## src/rtl/uart_tx_arbiter.sv

```systemverilog
// Two-requester arbiter in front of a UART transmitter: one-hot grant, alternating
// priority, and grants released on frame end, burst limit or requester inactivity.
module uart_tx_arbiter #(
  parameter int MAX_BURST    = 4,
  parameter int IDLE_TIMEOUT = 8
) (
  input  logic       Clock,
  input  logic       rst,
  input  logic [7:0] req0_data,
  input  logic       req0_valid,
  input  logic       req0_last,
  output logic       req0_ready,
  input  logic [7:0] req1_data,
  input  logic       req1_valid,
  input  logic       req1_last,
  output logic       req1_ready,
  output logic [7:0] uart_din,
  output logic       uart_din_valid,
  input  logic       uart_din_ready,
  output logic [1:0] grant
);

  localparam int BW = $clog2(MAX_BURST + 1);
  localparam int IW = $clog2(IDLE_TIMEOUT + 1);
  localparam logic [BW-1:0] BURST_LIM = BW'(MAX_BURST);
  localparam logic [IW-1:0] IDLE_LIM  = IW'(IDLE_TIMEOUT);

  typedef enum logic [1:0] {IDLE, GRANT0, GRANT1} state_e;

  state_e        state_q, state_d;
  logic          ptr_q, ptr_d;
  logic [BW-1:0] burst_q, burst_d;
  logic [IW-1:0] idle_q, idle_d;

  logic sel_valid, sel_last, xfer, burst_hit, idle_hit;

  // Datapath is a pure pass-through of the granted requester; no data is stored here.
  always_comb begin
    uart_din       = '0;
    uart_din_valid = 1'b0;
    req0_ready     = 1'b0;
    req1_ready     = 1'b0;
    grant          = 2'b00;
    case (state_q)
      GRANT0: begin
        grant          = 2'b01;
        uart_din       = req0_data;
        uart_din_valid = req0_valid;
        req0_ready     = uart_din_ready;
      end
      GRANT1: begin
        grant          = 2'b10;
        uart_din       = req1_data;
        uart_din_valid = req1_valid;
        req1_ready     = uart_din_ready;
      end
      default: ;
    endcase
  end

  always_comb begin
    sel_valid = (state_q == GRANT1) ? req1_valid : req0_valid;
    sel_last  = (state_q == GRANT1) ? req1_last  : req0_last;
    xfer      = (state_q != IDLE) && sel_valid && uart_din_ready;
    burst_hit = (burst_q + 1'b1) == BURST_LIM;
    idle_hit  = (idle_q + 1'b1) == IDLE_LIM;
  end

  always_comb begin
    state_d = state_q;
    ptr_d   = ptr_q;
    burst_d = burst_q;
    idle_d  = idle_q;
    case (state_q)
      IDLE: begin
        burst_d = '0;
        idle_d  = '0;
        if (req0_valid && (!req1_valid || !ptr_q)) state_d = GRANT0;
        else if (req1_valid)                       state_d = GRANT1;
      end
      GRANT0, GRANT1: begin
        // last and burst limit on the same transfer are a single release
        if (xfer) begin
          burst_d = burst_q + 1'b1;
          idle_d  = '0;
          if (sel_last || burst_hit) begin
            state_d = IDLE;
            ptr_d   = (state_q == GRANT0);
          end
        end else if (!sel_valid) begin
          idle_d = idle_q + 1'b1;
          if (idle_hit) begin
            state_d = IDLE;
            ptr_d   = (state_q == GRANT0);
          end
        end else begin
          idle_d = '0;
        end
      end
      default: state_d = IDLE;
    endcase
  end

  always_ff @(posedge Clock) begin
    if (rst) begin
      state_q <= IDLE;
      ptr_q   <= 1'b0;
      burst_q <= '0;
      idle_q  <= '0;
    end else begin
      state_q <= state_d;
      ptr_q   <= ptr_d;
      burst_q <= burst_d;
      idle_q  <= idle_d;
    end
  end

endmodule
```

## config.mk

```make
export PLATFORM = asap7
export DESIGN_NAME = uart_tx_arbiter
export DESIGN_NICKNAME = d
export VERILOG_FILES = /design/src/rtl/uart_tx_arbiter.sv
export SDC_FILE = /design/constraint.sdc
export NUM_CORES = 1
export LEC_CHECK = 0
export BUFFER_PORTS_ARGS = -buffer_cell BUFx2_ASAP7_75t_R
export CORE_MARGIN = 0.5
export CORE_UTILIZATION = 44
export CORNER = TC
export DETAILED_ROUTE_END_ITERATION = 6
export HOLD_SLACK_MARGIN = 10.0
export PLACE_DENSITY = 0.77
export SYNTH_ARGS = -nofsm -noshare
export SYNTH_HDL_FRONTEND = slang
export SYNTH_SLANG_ARGS = --single-unit
```

## constraint.sdc

```tcl
# times in ps, capacitances in fF
create_clock -name Clock -period 220 [get_ports Clock]
set_input_delay 66 -clock Clock [delete_from_list [all_inputs] [get_ports Clock]]
set_output_delay 66 -clock Clock [all_outputs]
set_load 1 [all_outputs]
```

# Word-level counts from Yosys, hierarchy flattened
# Cells that the tools add are included.
# word_totals
register_bits,10
latchBits,0
ram_bits,0
rom_bits,0
in_bits,23
out_inout_bits,13
n_memories,0
# op_classes
add_sub_neg,2
mul,0
div_mod_pow,0
order_cmp,0
eq_ne,11
shift,0
muxes,23
n_bitwise,0
n_reduce_logical,15
# op_table
cell,count
$pmux 8 s2,1
$mux 2,6
$ne 3x3->1 const B,4
$mux 1,8
$mux 4,2
$pmux 2 s2,2
$pmux 4 s2,1
$reduce_and 4->1,2
$pmux 3 s2,1
$reduce_bool 2->1,3
$add 4x1->4 const B,1
$eq 4x4->1 const B,1
$ne 2x1->1 const B,2
$add 3x1->3 const B,1
$eq 3x3->1 const B,1
$logic_and 1x1->1,3
$mux 3,1
$eq 2x1->1 const B,1
$eq 2x2->1 const B,1
$logic_not 1->1,2
$logic_not 2->1,1
$logic_or 1x1->1,2
$ne 2x2->1 const B,1
$pmux 1 s2,1
other kinds (2),2

# Depth between registers and ports, before layout
# Gate-level depths: netlist of the first run.
# logic_depth
word_depth,6
mapped_depth,6
ltp_nobuf,5

# Worst setup path before layout of the first run
# No wires, ideal clock.
# synth_timing
path_kind,register to register
from,reg state_q[1]
to,reg ptr_q
arrival_time_ps,232.9
required_time_ps,213.1
setup_slack_ps,-19.7
path_stages_with_launch,7
path_buffers,1
cell_sequence,DFFHQNx1 > INVx4 > AND2x4 > BUFx6f > AOI221x1 > OA211x2 > OR4x1
# synth_between
elab_chain_len,6
elab_cells_between_ends,17
cone_classes,eq/ne (4); mux (6); reduce/logical (7)
# synth_lines
item,line_no,rtl
"start, declared",30,"state_e state_q, state_d;"
"start signal, assigned",111,state_q <= state_d;
$eq 2x2->1,"62, 63, 74",
$mux 1,62,sel_valid = (state_q == GRANT1) ? req1_valid : req0_valid;
$logic_and 1x1->1 (2 in a row),64,xfer = (state_q != IDLE) && sel_valid && uart_din_ready;
$ne 2x1->1 (no line) / $reduce_bool 2->1 (equally long branches),--,
$reduce_and 4->1 (no line),--,
"end signal, assigned",112,ptr_q <= ptr_d;
"end, declared",31,"logic ptr_q, ptr_d;"
# Parallel ways exist; a longest one is shown, timed or not. The select of a mux whose other input is x is not followed.
# A chain may end at the register's enable or synchronous reset.

# Final worst setup path of the first run
# layout_timing
from,reg state_q[1]
to,out uart_din_valid
# layout_between
elab_chain_len,2
elab_cells_between_ends,3
cone_classes,eq/ne (2); mux (1)
# layout_lines
item,line_no,rtl
$eq 2x2->1 / $eq 2x1->1 (equally long branches),44,case (state_q)
$pmux 1 s2 (*),44,
"end, declared",18,"output logic uart_din_valid,"
# Every way passes the cells marked *; elsewhere a longest branch is shown, timed or not.

==> results.yml, run 1 <==
outcome:
  outcome: "finished with violations"
  failed_checks: "setup timing"
route:
  avgRoutedWirePerCell_um: 1.68
  initialDrtViolationCount: 24
  routed_wl_um: 320
  drt_first_pass_iters: 2
  vias_per_cell: 6.52
  antenna_left: 0
  drc: 0
  vias: 1246
logic_synthesis:
  mappedNetlistArea_um2: 11.2
  avgSynthCellArea_um2: 0.117
  synth_fp_nets: 119
  synthTopCellsByArea: "DFFHQNx1 (26%), OA211x2 (11%), AO22x1 (9.3%)"
  synthCells: 96
  yosysTopAreaCellShare_pct: 25.9
  synth_most_common_cell: "INVx1"
  ys_top_cells_by_count: "INVx1 (12), OA211x2 (11), DFFHQNx1 (10)"
  synth-seq-cells: 10
  ys_seq_area_share_pct: 25.9
  synthArstFlopShare_pct: 0
  ys.flop_type: "DFFHQNx1"
  synth_warnings: 1
  synthDistinctLibCells: 25
  synth_top_area_cell: "DFFHQNx1"
sta:
  tightest_slew_ps: 61.3
  rsz0062_at_grt: "yes"
  final-setup-viol-count: 23
  fin_skew_ps: 2.22
  drv_slew: 0
  post-route-min-period_ps: 265
  worst_slack_ps: -45.3
  fmax_ghz: 3.77
  hold_viol: 0
  finalCritPeriodShare_pct: 121
  hold_slack_ps: 59.1
  slew_headroom_pct: 80.8
  fin_tns_setup_ps: -791
clock_network:
  clkLatencyLatePin_ps: 39
  clock-root-buffer: "BUFx2"
  cts.clk_slew.worst_paths_ps: 19
  hold_buffers: 0
  cts_tree: "done"
  numClockSinks: 10
  cts_buffers: 3
  htree_levels: 1
  clockBufferDepth: 2
finish:
  stdcell_count: 191
  drive_gt1_share_pct: 60.0
  nets: 180
  final_cell_area_um2: 17.8
  antenna_cells: 0
  syn_to_final_growth_pct: 58.8
min_path:
  min-delay-start: "rst"
  hold_class: "input pin to register"
floorplan:
  initial_core_util_pct: 46.6
  fp.dieH_um: 6.05
  dieArea_um2: 36.7
  num_rows: 18
  ios: 36
  die_w_um: 6.05
  core_area_um2: 24.1
worst_setup_path:
  required_ps: 154
  critPathArrivalTime_ps: 199
  crit_path_end_kind: "output port"
  cp-start-kind: "register"
  critical_path_class: "register to output port"
  startpoint: "state_q[1]"
  reg2reg_from: "state_q[1]"
  worstPathMaxFanout: 6
place:
  dp_hpwl_um: 234
  dpl.cell_count: 176
  place_congestion: 0.506
  place_area_um2: 15.7
  io_buffers: 35
global_route:
  grt_pass1_vias: 1225
  grtUsageTotal_pct: 11.5
  grt_pass1_wl_um: 513
  grt_max_degree: 11
  grt_overflow: 0
power_and_ir_drop:
  peakVddDrop_v: 0.00525
  power_density_mw_per_mm2: 10700
  p_leak_uw: 0.0191
  p_total_uw: 191
flow_run:
  drv_cap: 0
cells by family after synthesis:
kind of cell	synth area share, %
AO/OA/AOI/OAI	39.0
buffers and inverters	9.86
flip-flops	25.9
AND/OR/NAND/NOR	25.2
worst max-delay path: stages, from the launching register on:
cell      delay (ps)
DFFHQNx1          57
BUFx6f            24
INVx5             10
AND3x4            27
AO21x1            23
BUFx3             18
final cells by class:
class | instances | area [um2]
clock buffers | 3 | 0.219
fillers | 125 | 6.30
inverters | 14 | 0.685
multi-input cells | 68 | 7.64
flip-flops and latches | 10 | 2.92
well taps | 36 | 1.05
repair buffers | 60 | 5.34
final timing paths:
check                   end  slack (ps)  cells past startpoint
max reg2reg       idle_q[2]         -42                      9
min              burst_q[0]          59                      3
max          uart_din_valid         -45                      5
min reg2reg      burst_q[1]          60                      1
cell usage in the layout (no fill, tap or decap):
cell type  count
AND2x2         1
AND2x4         3
AND3x1         5
AND3x4         1
AND4x1         1
AO21x1         7
AO221x1        1
AO22x1         1
AO22x2         7
AO32x1         2
AOI21x1        1
AOI221x1       2
BUFx2         27
BUFx3         28
BUFx4f         1
BUFx6f         7
DFFHQNx1      10
INVx1         12
INVx2          1
INVx5          1
NAND2x1        1
NOR2x1         5
NOR3x1         1
OA211x2       11
OA21x2         3
OAI21x1        2
OR2x2          2
OR3x1          7
OR4x1          4
what timing repair did:
action	CTS	global route
pin swaps	9	5
endpoints found under the setup margin	19	23
setup buffers	8	3
resized for setup	17	13
gates cloned	1	0
per-layer routing:
| metal | wire length [um] | part of all wire (%) | vias up | track usage (%) |
|---|---|---|---|---|
| M5 | 16 | 5.0 | 0 | 4.69 |
| M1 | - | - | 478 | - |
| M2 | 101 | 32 | 642 | 22.7 |
| M6 | 0 | 0 | 0 | 0 |
| M3 | 167 | 52 | 97 | 25.5 |
| M4 | 35 | 11 | 29 | 3.11 |
| M7 | 0 | 0 | - | 0 |
where the power goes:
part           switching, uW  internal [uW]  total (uW)
Clock                   18.1           14.1        32.2
Combinational           40.0           57.1        97.1
Sequential              2.54           59.0        61.6
Total                   60.7            130         191
registers in the layout, indices dropped and copies added (netlist names):
| name | flops |
|---|---|
| idle_q | 4 |
| ptr_q | 1 |
| burst_q | 3 |
| state_q | 2 |
per-stage QoR:
stage	utilization [%]	setup slack, ps
3_3_place_gp	65.0	-9.98
4_1_cts	71.1	-41.3
5_1_grt	73.9	-50.6
3_5_place_dp	65.0	-12.6
6_report	73.9	-45.3
2_1_floorplan	-	-17.2
(Power assumes the default switching activity.)
==> run 2, diff against run 1 <==
--- a/config.mk
+++ b/config.mk
@@ -11,7 +11,7 @@
 export CORNER = TC
 export DETAILED_ROUTE_END_ITERATION = 6
 export HOLD_SLACK_MARGIN = 10.0
-export PLACE_DENSITY = 0.77
+export PLACE_DENSITY = 0.81
 export SYNTH_ARGS = -nofsm -noshare
 export SYNTH_HDL_FRONTEND = slang
 export SYNTH_SLANG_ARGS = --single-unit
==> results.yml, run 2 (synthesis gave the netlist of run 1 again) <==
outcome:
  outcome: "finished with violations"
  failed_checks: "setup timing"
route:
  wl_m4_um: 29
  wl_m2_um: 117
  drt_first_pass_iters: 3
  initialDrtViolationCount: 23
  routed_wl_um: 339
  vias: 1277
  antenna_left: 0
  drc: 0
  vias_per_cell: 6.48
  avgRoutedWirePerCell_um: 1.72
  wl_m3_um: 169
sta:
  finalCritPeriodShare_pct: 122
  post-route-min-period_ps: 269
  fin_skew_ps: 2.51
  drv_slew: 0
  hold_viol: 0
  tightest_slew_ps: 59.8
  fmax_ghz: 3.72
  final-setup-viol-count: 22
  rsz0062_at_grt: "yes"
  slew_headroom_pct: 81.3
  worst_slack_ps: -48.8
worst_setup_path:
  reg2reg_from: "state_q[0]"
  reg2reg_slack_ps: -44
  r2r_end: "idle_q[1]"
  worstPathMaxFanout: 5
  worst_r2r_path_depth: 8
  critPathTopFamily: "flip-flops"
  worst-path-buf-inv: 2
  critPathArrivalTime_ps: 203
  cp-start-kind: "register"
  crit_path_end_kind: "output port"
  max_stage_delay_ps: 75
  critPathSlowestCell: "DFFHQNx2"
  required_ps: 154
  cp_cell_sequence: "INVx4, AND2x4, AO22x2, BUFx3"
  critical_path_class: "register to output port"
finish:
  fill_cells: 125
  antenna_cells: 0
  largest_register: "idle_q"
  drive_gt1_share_pct: 62.1
  syn_to_final_growth_pct: 63.9
  final_cell_area_um2: 18.4
  post-route-util_pct: 76.3
  multi_input_area_um2: 7.68
  layout_common_cells: "BUFx3 (35), BUFx2 (26), INVx1 (12), OA211x2 (11), DFFHQNx1 (9)"
  nets: 185
  seq_area_um2: 2.93
  largest_reg_flops: 4
  final_common_cell: "BUFx3"
  top_regs: "idle_q x4, burst_q x3, state_q x2"
floorplan:
  ios: 36
  core_area_um2: 24.1
  initial_core_util_pct: 46.6
  die_w_um: 6.05
  fp.dieH_um: 6.05
  dieArea_um2: 36.7
  num_rows: 18
place:
  place_congestion: 0.518
  pre_cts_ws_ps: -24.8
  place_area_um2: 16.3
  dp_hpwl_um: 238
  io_buffers: 35
power_and_ir_drop:
  p_leak_uw: 0.0198
  p_total_uw: 208
  peakVddDrop_v: 0.00418
  power_density_mw_per_mm2: 11300
global_route:
  grt_pass1_wl_um: 523
  grt_max_degree: 11
  grt_overflow: 0
  grtUsageTotal_pct: 12.0
  grt_pass1_vias: 1224
flow_run:
  drv_cap: 0
clock_network:
  cts.clk_slew.worst_paths_ps: 22
  clkLatencyLatePin_ps: 41
  cts_tree: "done"
  clockBufferDepth: 2
  htree_levels: 1
  clock-root-buffer: "BUFx2"
  hold_buffers: 0
  numClockSinks: 10
  cts_buffers: 3
min_path:
  worstHoldPathCells: 3
  hold_class: "input pin to register"
  whs_endpoint: "burst_q[0]"
  min-delay-start: "rst"
## run 2: per-stage QoR
stage               hold WS, ps  std cells  setup TNS [ps]
finish                     55.3        197            -828
global route               55.1        197            -953
floorplan                  57.0         96           -97.1
detailed placement         58.9        182            -145
CTS                        54.8        195            -756
global placement           58.9        182            -107
## run 2: repair_timing
item / in CTS / in global routing
pin swaps: 14 / 8
cloned: 1 / 0
setup buffers: 9 / 2
gates resized for setup: 27 / 3
endpoints found under the setup margin: 19 / 22
## run 2: worst max path at each step
stage	to	start	cells past startpoint	slack, ps
6_report	uart_din[1]	state_q[1]	4	-49
5_1_grt	uart_din[0]	state_q[0]	4	-54
4_1_cts	uart_din_valid	state_q[1]	4	-46
3_5_place_dp	ptr_q	state_q[1]	5	-25
3_3_place_gp	ptr_q	state_q[1]	5	-20
2_1_floorplan	state_q[0]	state_q[1]	6	-17
## run 2: worst reg2reg max path, stage delays in order, from the launching register on
cell and delay, ps:
DFFHQNx1 59, BUFx3 30, BUFx3 22, BUFx6f 16
BUFx6f 17, AO21x1 21, OA211x2 43, AO21x1 26
AO32x1 28
## run 2: layout make-up
type | count | share of cell area, %
clock buffer | 4 | 1.82
inverter | 14 | 3.64
multi-input combinational | 68 | 41.7
sequential | 10 | 15.9
tap | 36 | 5.70
timing repair buffer | 65 | 31.3
## run 2: per-layer routing
| layer | GRT usage (%) | vias to the layer above | part of all wire [%] |
|---|---|---|---|
| M1 | - | 489 | - |
| M2 | 24.7 | 646 | 35 |
| M3 | 24.4 | 109 | 50 |
| M4 | 2.99 | 33 | 8.6 |
| M5 | 6.66 | 0 | 6.5 |
| M6 | 0 | 0 | 0 |
| M7 | 0 | - | 0 |
## run 2: power by group
part,internal (uW),switching [uW],leakage (uW)
Clock,22.2,20.8,0.000341
Combinational,61.1,41.6,0.0172
Sequential,59.1,3.25,0.00226
==> run 3, diff against run 2 <==
--- a/config.mk
+++ b/config.mk
@@ -10,8 +10,9 @@
 export CORE_UTILIZATION = 44
 export CORNER = TC
 export DETAILED_ROUTE_END_ITERATION = 6
+export GPL_ROUTABILITY_DRIVEN = 0
 export HOLD_SLACK_MARGIN = 10.0
-export PLACE_DENSITY = 0.81
+export PLACE_DENSITY = 0.76
 export SYNTH_ARGS = -nofsm -noshare
 export SYNTH_HDL_FRONTEND = slang
 export SYNTH_SLANG_ARGS = --single-unit
==> results.yml, run 3 (synthesis gave the netlist of run 1 again) <==
sta:
  finalCritPeriodShare_pct: 122
  fmax_ghz: 3.72
  drv_slew: 0
  slew_headroom_pct: 81.8
  worst_slack_ps: -49.2
  final-setup-viol-count: 21
  rsz0062_at_grt: "yes"
  tightest_slew_ps: 58.1
  post-route-min-period_ps: 269
  fin_skew_ps: 3.60
  hold_viol: 0
floorplan:
  core_area_um2: 24.1
  initial_core_util_pct: 46.6
  ios: 36
  num_rows: 18
  fp.dieH_um: 6.05
  die_w_um: 6.05
  dieArea_um2: 36.7
worst_setup_path:
  required_ps: 154
  endpoint: "uart_din_valid"
  startpoint: "state_q[0]"
  crit_path_end_kind: "output port"
  reg2reg_from: "state_q[1]"
  reg2reg_slack_ps: -43
  critical_path_class: "register to output port"
  cp-start-kind: "register"
  r2r_end: "idle_q[2]"
  worstPathMaxFanout: 5
  critPathArrivalTime_ps: 203
  worst_r2r_path_depth: 8
finish:
  nets: 186
  largest_register: "idle_q"
  post-route-util_pct: 76.3
  top_regs: "idle_q x4, burst_q x3, state_q x2"
  syn_to_final_growth_pct: 63.8
  layout_common_cells: "BUFx3 (37), BUFx2 (26), INVx1 (12), OA211x2 (11), DFFHQNx1 (10)"
  antenna_cells: 0
  final_common_cell: "BUFx3"
  drive_gt1_share_pct: 62.3
  seq_area_um2: 2.92
  multi_input_area_um2: 7.65
  fill_cells: 116
  largest_reg_flops: 4
clock_network:
  clockBufferDepth: 2
  cts.clk_slew.worst_paths_ps: 23
  cts_buffers: 3
  clkLatencyLatePin_ps: 41
  numClockSinks: 10
  cts_tree: "done"
  htree_levels: 1
  clock-root-buffer: "BUFx2"
place:
  io_buffers: 35
  dp_hpwl_um: 225
power_and_ir_drop:
  power_frac_comb_pct: 49.4
  p_leak_uw: 0.0199
  p_int_uw: 142
  p_total_uw: 205
  switching_power_uw: 64.0
  peakVddDrop_v: 0.00494
  p_clk_share_pct: 20.7
  power_density_mw_per_mm2: 11200
  switching_share_pct: 31.1
  seq_power_share_pct: 29.9
flow_run:
  drv_cap: 0
global_route:
  grtUsageTotal_pct: 11.7
  grt_max_degree: 11
  grt_pass1_vias: 1239
  grt_pass1_wl_um: 522
  grt_overflow: 0
route:
  vias_per_cell: 6.37
  routed_wl_um: 322
  initialDrtViolationCount: 20
  drt_first_pass_iters: 2
  wl_m2_um: 104
  vias: 1261
  antenna_left: 0
  drc: 0
  avgRoutedWirePerCell_um: 1.63
  wl_m4_um: 35
  wl_m3_um: 165
outcome:
  failed_checks: "setup timing"
  outcome: "finished with violations"
min_path:
  hold_class: "input pin to register"
[run 3: changes by cell type in the layout (fill, tap and decap cells not counted), sizes merged]
| cell | change |
|---|---|
| BUF | +1 |
[run 3: power by group through the flow]
stage	clock network [uW]	logic, uW	registers, uW
finish	42.5	102	61.4
global route	43.7	105	61.5
CTS	41.7	97.6	61.3
detailed placement	0	79.4	63.5
global placement	0	78.6	63.5
floorplan	0	45.0	64.8
[run 3: layout make-up]
cell class | instances | share of cell area (%)
Tap cell | 36 | 5.70
Timing Repair Buffer | 66 | 31.3
Clock buffer | 4 | 1.82
Inverter | 14 | 3.80
Sequential cell | 10 | 15.8
Multi-Input combinational cell | 68 | 41.6
[run 3: how the worst min path moves through the flow]
stage / from / to / slack, ps / cells after the start
4_1_cts: rst / burst_q[0] / 57 / 3
3_5_place_dp: burst_q[1] / burst_q[1] / 59 / 1
3_3_place_gp: burst_q[1] / burst_q[1] / 59 / 1
6_report: rst / idle_q[0] / 57 / 3
5_1_grt: rst / burst_q[0] / 57 / 3
2_1_floorplan: burst_q[1] / burst_q[1] / 57 / 1
[run 3: worst max-delay path, stage by stage, from the launching register on]
cell	delay (ps)
DFFHQNx1	60
BUFx3	30
AND3x4	27
AO21x1	24
BUFx3	19
[run 3: metal layers]
metal	vias up	GRT usage (%)	part of all wire, %
M3	109	25.0	51
M2	631	24.0	32
M4	30	3.71	11
M1	491	-	-
M7	-	0	0
M5	0	4.07	5.0
M6	0	0	0
[run 3: stage by stage]
| stage | setup TNS (ps) | worst slack, ps | cells | hold WS, ps | instance area, um2 |
|---|---|---|---|---|---|
| 2_1_floorplan | -97.1 | -17.2 | 96 | 57.0 | 11.3 |
| 3_3_place_gp | -106 | -10.1 | 184 | 58.7 | 16.4 |
| 3_5_place_dp | -120 | -11.9 | 184 | 59.4 | 16.4 |
| 4_1_cts | -712 | -45.9 | 197 | 57.4 | 18.2 |
| 5_1_grt | -884 | -54.6 | 198 | 57.4 | 18.4 |
| 6_report | -790 | -49.2 | 198 | 56.7 | 18.4 |
[run 3: what timing repair did]
item,in CTS,in global routing
gates cloned,1,0
resized for setup,24,5
pin swaps,17,8
setup endpoints to repair,19,22
hold buffers,0,0
setup buffers,8,1
